[config.mk]
export PLATFORM = ihp-sg13g2
export DESIGN_NAME = add_pipe_acc
export DESIGN_NICKNAME = d
export VERILOG_FILES = /design/src/rtl/add_pipe_acc.sv
export SDC_FILE = /design/constraint.sdc
export NUM_CORES = 1
export LEC_CHECK = 0
export BUFFER_PORTS_ARGS = -buffer_cell sg13g2_buf_4
export CAP_MARGIN = 20
export CORE_MARGIN = 25
export CORE_UTILIZATION = 30
export CTS_CLUSTER_SIZE = 7
export DETAILED_ROUTE_END_ITERATION = 16
export RECOVER_POWER = 100
export SLEW_MARGIN = 10
export SYNTH_ARGS = -nofsm -noshare
export SYNTH_HDL_FRONTEND = slang
export SYNTH_SLANG_ARGS = --single-unit
[constraint.sdc]
create_clock -name clk -period 1.7 [get_ports clk]
set_input_delay 0.17 -clock clk [delete_from_list [all_inputs] [get_ports clk]]
set_output_delay 0.17 -clock clk [all_outputs]
set_load 0.005 [all_outputs]
[src/rtl/add_pipe_acc.sv]
// Pipelined unsigned adder with valid/ready flow control, wrap/saturate overflow
// and an optional running accumulator applied at the final stage.
module add_pipe_acc #(
    parameter int WIDTH  = 14,
    parameter int STAGES = 2,
    parameter int SAT    = 0
) (
    input  logic             clk,
    input  logic             rst_n,
    input  logic             in_valid,
    output logic             in_ready,
    input  logic [WIDTH-1:0] in_1,
    input  logic [WIDTH-1:0] in_2,
    input  logic             acc_en,
    input  logic             clr,
    output logic             out_valid,
    input  logic             out_ready,
    output logic [WIDTH-1:0] out_1,
    output logic             ovf
);

    logic [STAGES-1:0] vld_pipe;
    logic [STAGES-1:0] adv;
    logic [WIDTH-1:0]  acc;

    logic [WIDTH:0]    fin_psum;
    logic              fin_acc_en;
    logic              fin_src_v;
    logic              fin_load;
    logic [WIDTH-1:0]  base;
    logic [WIDTH+1:0]  total;
    logic              fin_ovf;
    logic [WIDTH-1:0]  fin_res;

    // A stage can advance when it or any stage downstream of it has a hole,
    // or when the consumer drains the last stage this edge.
    for (genvar k = 0; k < STAGES; k++) begin : g_adv
        assign adv[k] = out_ready || !(&vld_pipe[STAGES-1:k]);
    end

    assign in_ready  = rst_n && adv[0];
    assign out_valid = vld_pipe[STAGES-1];

    always_ff @(posedge clk or negedge rst_n) begin
        if (!rst_n) begin
            vld_pipe <= '0;
        end else begin
            if (adv[0]) vld_pipe[0] <= in_valid;
            for (int k = 1; k < STAGES; k++)
                if (adv[k]) vld_pipe[k] <= vld_pipe[k-1];
        end
    end

    if (STAGES == 1) begin : g_one
        assign fin_psum   = {1'b0, in_1} + {1'b0, in_2};
        assign fin_acc_en = acc_en;
        assign fin_src_v  = in_valid;
    end else begin : g_multi
        logic [STAGES-2:0][WIDTH:0] psum_q;
        logic [STAGES-2:0]          acc_en_q;

        always_ff @(posedge clk or negedge rst_n) begin
            if (!rst_n) begin
                psum_q   <= '0;
                acc_en_q <= '0;
            end else begin
                if (adv[0]) begin
                    psum_q[0]   <= {1'b0, in_1} + {1'b0, in_2};
                    acc_en_q[0] <= acc_en;
                end
                for (int k = 1; k < STAGES-1; k++)
                    if (adv[k]) begin
                        psum_q[k]   <= psum_q[k-1];
                        acc_en_q[k] <= acc_en_q[k-1];
                    end
            end
        end

        assign fin_psum   = psum_q[STAGES-2];
        assign fin_acc_en = acc_en_q[STAGES-2];
        assign fin_src_v  = vld_pipe[STAGES-2];
    end

    // clr wins over the accumulator contents for a coincident accumulate beat.
    always_comb begin
        base    = clr ? '0 : acc;
        total   = fin_acc_en ? ({1'b0, fin_psum} + {2'b0, base}) : {1'b0, fin_psum};
        fin_ovf = |total[WIDTH+1:WIDTH];
        fin_res = ((SAT != 0) && fin_ovf) ? '1 : total[WIDTH-1:0];
    end

    assign fin_load = fin_src_v && adv[STAGES-1];

    always_ff @(posedge clk or negedge rst_n) begin
        if (!rst_n) begin
            out_1 <= '0;
            ovf   <= 1'b0;
            acc   <= '0;
        end else begin
            if (fin_load) begin
                out_1 <= fin_res;
                ovf   <= fin_ovf;
            end
            if (fin_load && fin_acc_en) acc <= fin_res;
            else if (clr)               acc <= '0;
        end
    end

endmodule

==> run metrics, run 1 <==
status=finished, violations left; failing checks=setup timing; clk buf depth=2; required time worst endpoint=roughly 1700 ps; Max Fanout on Critical Path=7; Core ar.=roughly 22000 sq um; GPL Wtd Cong=between 0.5 and 0.6; f_max=0.525 GHz; Port-buffer cells=50; Flop pwr share=0.514; vias in the first global route=3628; xor and xnor area share after synthesis=0.133; Worst EP arrival=roughly 2000 ps; # IOs=51; critical path type=reg2reg; synth-to-layout area growth=20.8%; Vias=around 3.6k; Slew Limit Fails=0; register area share after synthesis=0.346; final wirelength=~14000 microns; CTS hold repair buffers=0; Compound-Gate Fraction of Synth Area=0.174; Area contributors post-synth=dfrbpq_1 35%, xnor2_1 9.4%, nand2_1 6.5%; Comb power frac=0.310; switching pwr=about 1 mW; leak pwr=roughly 900 nW; design area=~8000 sq um; TAP cells=0; final setup TNS=-1530 ps; Post-synth top cells=60 x nand2_1, 47 x dfrbpq_1, 46 x o21ai_1; Max Cap Viol=0; initial drt markers=around 120; syn_area_per_cell=13.5 sq um; # fillers=approximately 1.4k; Final nets=roughly 640; Root Driver=buf_8; count of cell types in the netlist=31; post-synthesis mux area share=0.00273; Final min period=between 1500 and 2000 ps; ANT nets after route=0; area leader, netlist=dfrbpq_1; chip height=around 200 microns; Pwr Density=between 400 and 500 nW/um^2; Slew HR=0.882; Clock Skews=4.26 ps; initial antenna violation count=0; final setup fails=11; iteration count of the initial detailed-routing pass=4; num rows=39; first-pass GRT wire length=21800 microns; Final WS setup=-204 ps; routed vias/inst=6.04; Startpoint Class=flip-flop; fin cells=roughly 600; Int Power=between 2 and 3 mW; pins over their fanout limit=0; Clk Latency, worst-skew pair=about 180 ps; Tcrit/Tclk final=1.12; total power=between 3 and 4 mW; Avg WL per Cell=~23 microns; HP Class=in2reg; Post-Place Cells=between 500 and 600; share of cells above drive strength 1=0.108; clk sink count=47; Slew @ Worst Pin=296 ps; Synth Instances=slightly below 500; CTS Buf Count=9; clock power share=0.176; Main synth FF type=dfrbpq_1; Initial Utilization=0.304; post-DP HPWL=11100 microns; chip width=roughly 200 microns; area share of the largest cell type after synthesis=0.346; ANT cells=0; post-synthesis net count=528; CTS tree=done; DRC Markers=0; Total GRT Usage=0.0470; Placed Area=7610 sq um; #FFs+latches synth=47; Synth Warn #=1; clock-pin slew on the worst setup and hold paths=approximately 30 ps; Netlist Area Pre-Place=around 6600 sq um; Simple-Gate Fraction of Synth Area=0.282; RSZ-0062 raised after global routing=true; grt total ovfl=0; Net Sw Frac=0.266; # H-tree levels=3; largest family of logic cells by synthesized area=simple AND/OR/NAND/NOR gates; Final Hold Viols=0; Max VDD drop=11.2 mV; dominant cell by count in the synthesized netlist=nand2_1; largest net degree at the start of global routing=9; CP Capture Type=flip-flop; total die area=around 40000 sq um
cell usage in the layout (no fill, tap or decap):
cell type / n
or2_1: 9
xor2_1: 18
and3_1: 3
xnor2_1: 43
nand3b_1: 7
nand2_1: 60
a21oi_1: 26
nand3_1: 24
a21oi_2: 4
buf_1: 84
buf_4: 31
buf_8: 11
o21ai_1: 46
nand2b_1: 10
nor2_2: 3
or4_1: 3
or3_1: 4
nor3_1: 17
nor3_2: 2
nand4_1: 6
inv_1: 16
nor4_1: 2
a22oi_1: 13
nor2b_1: 8
mux2_1: 1
dfrbpq_2: 2
buf_2: 6
and4_1: 1
nor4_2: 4
dfrbpq_1: 45
nor2_1: 40
and2_2: 1
a21o_1: 15
and2_1: 11
nand2b_2: 1
a221oi_1: 9
dlygate4sd2_1: 17
critical path: stages (launching register included):
cell,delay (ps)
dfrbpq_2,190
a21o_1,130
a21o_1,130
o21ai_1,110
a221oi_1,270
buf_2,150
nor4_2,30
or4_1,280
o21ai_1,160
mux2_1,140
a22oi_1,80
o21ai_1,100
state kept, by name (all words and copies together) (netlist names):
signal	flops
fin_psum	15
acc	14
out_1	14
vld_pipe	2
fin_acc_en	1
ovf	1
metal layers:
layer	global-route usage	wire, microns
Metal5	0	47
Metal4	0.00113	588
Metal3	0.0804	6440
Metal2	0.110	6800
worst paths after layout:
| kind | slack, ps | endpoint | startpoint | cells past startpoint |
|---|---|---|---|---|
| max | -200 | acc[12]$_DFF_PN0_ | acc[0]$_DFF_PN0_ | 11 |
| min | 150 | vld_pipe[0]$_DFFE_PN0P_ | in_valid | 2 |
| max reg2reg | -200 | acc[12]$_DFF_PN0_ | acc[0]$_DFF_PN0_ | 11 |
| min reg2reg | 280 | out_1[10]$_DFFE_PN0P_ | out_1[10]$_DFFE_PN0P_ | 2 |
| max in group asynchronous | 890 | out_1[5]$_DFFE_PN0P_ | rst_n | 3 |
| min in group asynchronous | 270 | ovf$_DFFE_PN0P_ | rst_n | 1 |
kinds of logic after synthesis:
logic type | Yosys count
muxes | 1
buffers and inverters | 56
and+or+nand+nor | 216
xor gates and xnor gates | 61
DFF | 47
AOI/OAI and AO/OA | 113
power by group through the flow:
stage | clock [mW] | sequential (mW) | combinational (mW)
floorplan | 0 | 1.91 | 0.761
finish | 0.671 | 1.96 | 1.18
CTS | 0.687 | 1.98 | 1.15
detailed placement | 0 | 1.99 | 1.14
global placement | 0 | 1.98 | 1.11
global route | 0.723 | 1.99 | 1.32
through the flow:
| stage | hold WS [ps] | setup WS [ps] | util |
|---|---|---|---|
| after floorplan | 266 | -109 | - |
| after global placement | 277 | -68.6 | 0.348 |
| after detailed placement | 279 | -162 | 0.348 |
| after CTS | 138 | -140 | 0.360 |
| after global routing | 139 | -364 | 0.367 |
| final | 154 | -204 | 0.367 |
final cells by class:
class                           count  area [sq um]  area share
Clock buffer                        9           212      0.0264
Clock inverter                      1          5.44    0.000678
Multi-Input combinational cell    391          4020       0.500
Timing Repair Buffer              140          1410       0.175
Sequential cell                    47          2310       0.287
Inverter                           15          81.6      0.0102
what timing repair did:
action                                  4_1_cts  5_1_grt
pin swaps                                    15       22
setup buffers                                 3       12
gates resized for setup                       5       18
endpoints found under the setup margin       10       16
No activity file was read; power rests on OpenSTA's default activity.
==> run 2, diff against run 1 <==
--- a/config.mk
+++ b/config.mk
@@ -11,7 +11,9 @@
 export CORE_UTILIZATION = 30
 export CTS_CLUSTER_SIZE = 7
 export DETAILED_ROUTE_END_ITERATION = 16
+export GPL_TIMING_DRIVEN = 0
 export RECOVER_POWER = 100
+export SKIP_LAST_GASP = 1
 export SLEW_MARGIN = 10
 export SYNTH_ARGS = -nofsm -noshare
 export SYNTH_HDL_FRONTEND = slang
==> constraint.sdc (replaced) <==
create_clock -name clk -period 1.75 [get_ports clk]
set_input_delay 0.175 -clock clk [delete_from_list [all_inputs] [get_ports clk]]
set_output_delay 0.175 -clock clk [all_outputs]
set_load 0.005 [all_outputs]
==> run 2 against run 1 <==
Effect of this change: the run still ends with setup timing unresolved; clock power decreased by 2%; total power decreased by 0.91%; non-clock buffer count increased by 15; critical endpoint unchanged; highest routed layer unchanged.
==> run metrics, run 2 (synthesis results as in run 1) <==
status=finished, violations left; failing checks=setup timing; commonest non-fill, non-tap cell in the layout=buf_1; num rows=39 (unchanged); final wirelength=15400 microns (+11%); Final nets=653 (+2.4%); Slew Limit Fails=0 (unchanged); clock-pin slew on the worst setup and hold paths=30 ps (about the same); synth-to-layout area growth=22.4%; DRC Markers=0 (unchanged); required time worst endpoint=1780 ps (+40 ps); Largest register FFs=15 (unchanged); Slew @ Worst Pin=278 ps (-17.4 ps); Worst EP arrival=1990 ps (+40 ps); GPL Wtd Cong=0.501 (-2.2%); clk sink count=47 (unchanged); Clock Skews=7.20 ps (+2.93 ps); Max VDD drop=4.50 mV (-60%); Setup WS pre-CTS=-447 ps (-285 ps); Total GRT Usage=0.0542 (+0.00723); Pwr Density=465 nW/um^2 (-2.2%); crit-path cells=a21o_1, a221oi_1, nand2b_2, a221oi_1, buf_2, nor4_2, or4_1, buf_8, o21ai_1, mux2_1, a22oi_1, o21ai_1; pins over their fanout limit=0 (unchanged); CTS Buf Count=9 (unchanged); largest net degree at the start of global routing=9 (unchanged); total power=3.78 mW (-0.91%); leak pwr=894 nW (-0.64%); # IOs=51 (unchanged); Max Fanout on Critical Path=8 (+1); Final Hold Viols=0 (unchanged); Final min period=1960 ps (+51.6 ps); Port-buffer cells=45 (-10%); CTS tree=done; Initial Utilization=0.304 (unchanged); grt total ovfl=0 (unchanged); Top delay family on crit path=compound AO/OA/AOI/OAI gates; Startpoint Class=flip-flop; RSZ-0062 raised after global routing=true; clk buf depth=2 (unchanged); Metal3 Wirelength=6710 microns (+4.3%); total die area=39600 sq um (unchanged); Vias=3762 (+3.3%); critical path type=reg2reg; # H-tree levels=3 (unchanged); Core ar.=21900 sq um (unchanged); Final WS setup=-206 ps (-1.57 ps); Slew HR=0.889 (+0.00695); iteration count of the initial detailed-routing pass=4 (unchanged); HP Class=in2reg; ANT nets after route=0 (unchanged); slowest CP cell=a221oi_1; Clk Latency, worst-skew pair=180 ps (about the same); Root Driver=buf_8; CP bufs+invs=2 (+1); initial drt markers=191 (+54%); chip height=199 microns (unchanged); f_max=0.511 GHz (-2.6%); Avg WL per Cell=25.0 microns (+8.6%); vias in the first global route=3827 (+5.5%); chip width=199 microns (unchanged); TAP cells=0 (unchanged); most frequent cells in the layout=104 x buf_1, 60 x nand2_1, 46 x o21ai_1; CP Capture Type=flip-flop; CTS hold repair buffers=0 (unchanged); Tcrit/Tclk final=1.12 (-0.00253); Metal2 Routed Length=7580 microns (+12%); Metal4 WL=1070 microns (+81%); post-DP HPWL=11600 microns (+4.0%); ANT cells=0 (unchanged); routed vias/inst=6.09 (+0.79%); Critical Path Max Stage Delay=240 ps (-40 ps); Max Cap Viol=0 (unchanged); share of cells above drive strength 1=0.108 (+0.000620); final setup fails=14 (+3); first-pass GRT wire length=24700 microns (+13%); initial antenna violation count=0 (unchanged)
-- run 2: cell count changes in the layout (fill, tap and decap cells not counted), moves of 2 or more --
cell and change:
buf_1 +20, buf_2 -2, buf_4 -4, buf_8 +2, dfrbpq_1 -7, dfrbpq_2 +7
-- run 2: what timing repair did --
| item | CTS | global route |
|---|---|---|
| pin swaps | 35 | 23 |
| setup buffers | 52 | 12 |
| setup endpoints to repair | 14 | 19 |
| resized for setup | 29 | 7 |
-- run 2: layout make-up --
cell class | count | area [sq um]
plain buffers | 30 | 218
clock buffers | 9 | 212
clock inverters | 1 | 5.44
fillers | 1436 | 13700
inverters | 15 | 81.6
multi-input cells | 391 | 4010
flip-flops and latches | 47 | 2320
repair buffers | 125 | 1290
-- run 2: report_power, final --
part	internal [mW]	switching, mW	total, mW
combinational	0.587	0.632	1.22
clock	0.380	0.280	0.660
sequential	1.79	0.114	1.90
total	2.75	1.03	3.78
-- run 2: final timing paths --
check                                        start                  endpoint  slack (ps)  depth (start not counted)
min                                       in_valid   vld_pipe[0]$_DFFE_PN0P_         160                          2
min reg2reg                   out_1[4]$_DFFE_PN0P_      out_1[4]$_DFFE_PN0P_         280                          2
max in group asynchronous                    rst_n  fin_psum[12]$_DFFE_PN0P_        1010                          3
max                        fin_psum[0]$_DFFE_PN0P_         acc[12]$_DFF_PN0_        -210                         12
max reg2reg                fin_psum[0]$_DFFE_PN0P_         acc[12]$_DFF_PN0_        -210                         12
min in group asynchronous                    rst_n         acc[10]$_DFF_PN0_         440                          2
-- run 2: stage by stage --
| stage | hold slack [ps] | util | setup TNS, ps | cells | instance area, sq um |
|---|---|---|---|---|---|
| floorplan | 270 | - | -61.5 | 494 | 6660 |
| global placement | 277 | 0.335 | -1410 | 539 | 7320 |
| detailed placement | 285 | 0.344 | -3350 | 567 | 7520 |
| CTS | 144 | 0.372 | -1550 | 617 | 8140 |
| global route | 139 | 0.372 | -3690 | 618 | 8140 |
| finish | 160 | 0.372 | -1730 | 618 | 8140 |
-- run 2: metal layers --
| layer | GRT usage | share of wire |
|---|---|---|
| Metal5 | 0 | 0.0047 |
| Metal3 | 0.0858 | 0.43 |
| Metal2 | 0.130 | 0.49 |
| Metal4 | 0.00665 | 0.069 |
==> run 3, diff against run 2 <==
--- a/config.mk
+++ b/config.mk
@@ -8,10 +8,11 @@
 export BUFFER_PORTS_ARGS = -buffer_cell sg13g2_buf_4
 export CAP_MARGIN = 20
 export CORE_MARGIN = 25
-export CORE_UTILIZATION = 30
+export CORE_UTILIZATION = 54
 export CTS_CLUSTER_SIZE = 7
 export DETAILED_ROUTE_END_ITERATION = 16
 export GPL_TIMING_DRIVEN = 0
+export PLACE_DENSITY = 0.79
 export RECOVER_POWER = 100
 export SKIP_LAST_GASP = 1
 export SLEW_MARGIN = 10
==> run 3 against run 2 <==
Effect of this change: clock power down 34%; clock skew down 1.2 ps; critical endpoint is now out_1[13]$_DFFE_PN0P_; the flow still finishes with violations (setup timing); total power down 5.5%.
==> run metrics, run 3 (synthesis results as in run 1) <==
CP Capture Type=flip-flop; Max Fanout on Critical Path=4 (-4); synth-to-layout area growth=21.7%; RSZ-0062 raised after global routing=true; largest net degree at the start of global routing=9 (unchanged); Final nets=647 (-0.92%); vias in the first global route=3802 (-0.65%); Worst EP arrival=2120 ps (+130 ps); area occupied by multi-input gates=4030 sq um (+0.45%); Final min period=2020 ps (+60.3 ps); Max Cap Viol=0 (unchanged); iteration count of the initial detailed-routing pass=4 (unchanged); Initial Utilization=0.569 (+0.265); Avg WL per Cell=24.1 microns (-3.6%); Core ar.=11700 sq um (-47%); f_max=0.496 GHz (-3.0%); Total GRT Usage=0.0783 (+0.0241); Metal2 Routed Length=7230 microns (-4.6%); first-pass GRT wire length=23900 microns (-3.2%); CTS tree=done; Placed Area=7510 sq um (about the same); required time worst endpoint=1860 ps (+80 ps); # fillers=562 (-61%); Port-buffer cells=45 (unchanged); Clock Skews=6.01 ps (-1.19 ps); CTS Buf Count=9 (unchanged); Clk Latency, worst-skew pair=230 ps (+50 ps); HP Class=in2reg; ANT nets after route=0 (unchanged); DRC Markers=0 (unchanged); num rows=28 (-28%); total power=3.57 mW (-5.5%); Final WS setup=-266 ps (-60.3 ps); Slew Limit Fails=0 (unchanged); share of cells above drive strength 1=0.131 (+0.0223); clk sink count=47 (unchanged); failing checks=setup timing; post-DP HPWL=10900 microns (-5.6%); GPL Wtd Cong=0.498 (-0.70%); Pwr Density=442 nW/um^2 (-4.9%); initial drt markers=269 (+41%); Final Hold Viols=0 (unchanged); chip width=161 microns (-19%); Max VDD drop=4.21 mV (-6.6%); Startpoint Class=flip-flop; status=finished, violations left; pins over their fanout limit=0 (unchanged); clk buf depth=2 (unchanged); uppermost layer routed=Metal5; routed vias/inst=6.16 (+1.2%); most frequent cells in the layout=91 x buf_1, 59 x nand2_1, 46 x o21ai_1; Metal4 WL=1140 microns (+6.4%); ANT cells=0 (unchanged); leak pwr=276 nW (-69%); Root Driver=buf_4; Slew HR=0.883 (-0.00600); Vias=3770 (+0.21%); Slew @ Worst Pin=294 ps (+15.1 ps); initial antenna violation count=0 (unchanged); Tcrit/Tclk final=1.15 (+0.0345); chip height=161 microns (-19%); FF+latch area=2320 sq um (about the same); commonest non-fill, non-tap cell in the layout=buf_1; # IOs=51 (unchanged); final setup fails=12 (-2); # H-tree levels=3 (unchanged); clock-pin slew on the worst setup and hold paths=50 ps (+20 ps); Metal3 Wirelength=6320 microns (-5.9%); grt total ovfl=0 (unchanged); design area=8090 sq um (-0.60%); critical path type=reg2reg; Setup WS pre-CTS=-467 ps (-20.0 ps); Largest register FFs=15 (unchanged); final wirelength=14700 microns (-4.5%); total die area=25900 sq um (-34%); TAP cells=0 (unchanged)
-- run 3: report_power, final --
group | switching [mW] | internal [mW] | total, mW
clock | 0.244 | 0.191 | 0.435
sequential | 0.111 | 1.78 | 1.89
combinational | 0.643 | 0.602 | 1.25
-- run 3: final cells by class --
class	count	area share
Buffer	31	0.0298
Clock buffer	9	0.0161
Clock inverter	1	0.000673
Inverter	15	0.0101
Multi-Input combinational cell	391	0.498
Sequential cell	47	0.287
Timing Repair Buffer	118	0.158
-- run 3: path summary, 6_finish.rpt --
| check | from | endpoint | slack, ps | cells past startpoint |
|---|---|---|---|---|
| hold / removal | acc_en | fin_acc_en$_DFFE_PN0P_ | 100 | 3 |
| setup reg to reg | fin_psum[0]$_DFFE_PN0P_ | out_1[13]$_DFFE_PN0P_ | -270 | 13 |
| hold reg to reg | out_1[3]$_DFFE_PN0P_ | out_1[3]$_DFFE_PN0P_ | 280 | 2 |
| min in group asynchronous | rst_n | out_1[9]$_DFFE_PN0P_ | 230 | 1 |
| setup / recovery | fin_psum[0]$_DFFE_PN0P_ | out_1[13]$_DFFE_PN0P_ | -270 | 13 |
| max in group asynchronous | rst_n | out_1[8]$_DFFE_PN0P_ | 910 | 3 |
-- run 3: worst max-delay path, stage by stage (launching register included) --
cell,delay [ps]
dfrbpq_2,200
a21o_1,140
a221oi_1,180
nand2b_2,160
a221oi_1,120
buf_2,120
or3_1,170
buf_8,90
a21o_1,120
a221oi_1,150
nand4_1,130
buf_2,110
nor4_2,90
nand3b_1,100
-- run 3: per-stage QoR --
step | hold slack, ps | TNS, ps | util | std cells
floorplan | 270 | -61.5 | - | 494
global placement | 273 | -1160 | 0.626 | 539
detailed placement | 279 | -3280 | 0.643 | 566
CTS | 95.8 | -1420 | 0.683 | 604
global route | 86.8 | -3730 | 0.692 | 612
finish | 104 | -1950 | 0.692 | 612
-- run 3: what timing repair did --
action | in CTS | in global routing
hold buffers | 0 | 0
resized for setup | 31 | 16
setup buffers | 38 | 19
endpoints found under the setup margin | 14 | 19
pin swaps | 25 | 23
-- run 3: metal layers --
metal | vias up | global-route usage
Metal3 | 160 | 0.119
Metal1 | 1954 | -
Metal2 | 1652 | 0.196
Metal4 | 4 | 0.00763
Metal5 | - | 0
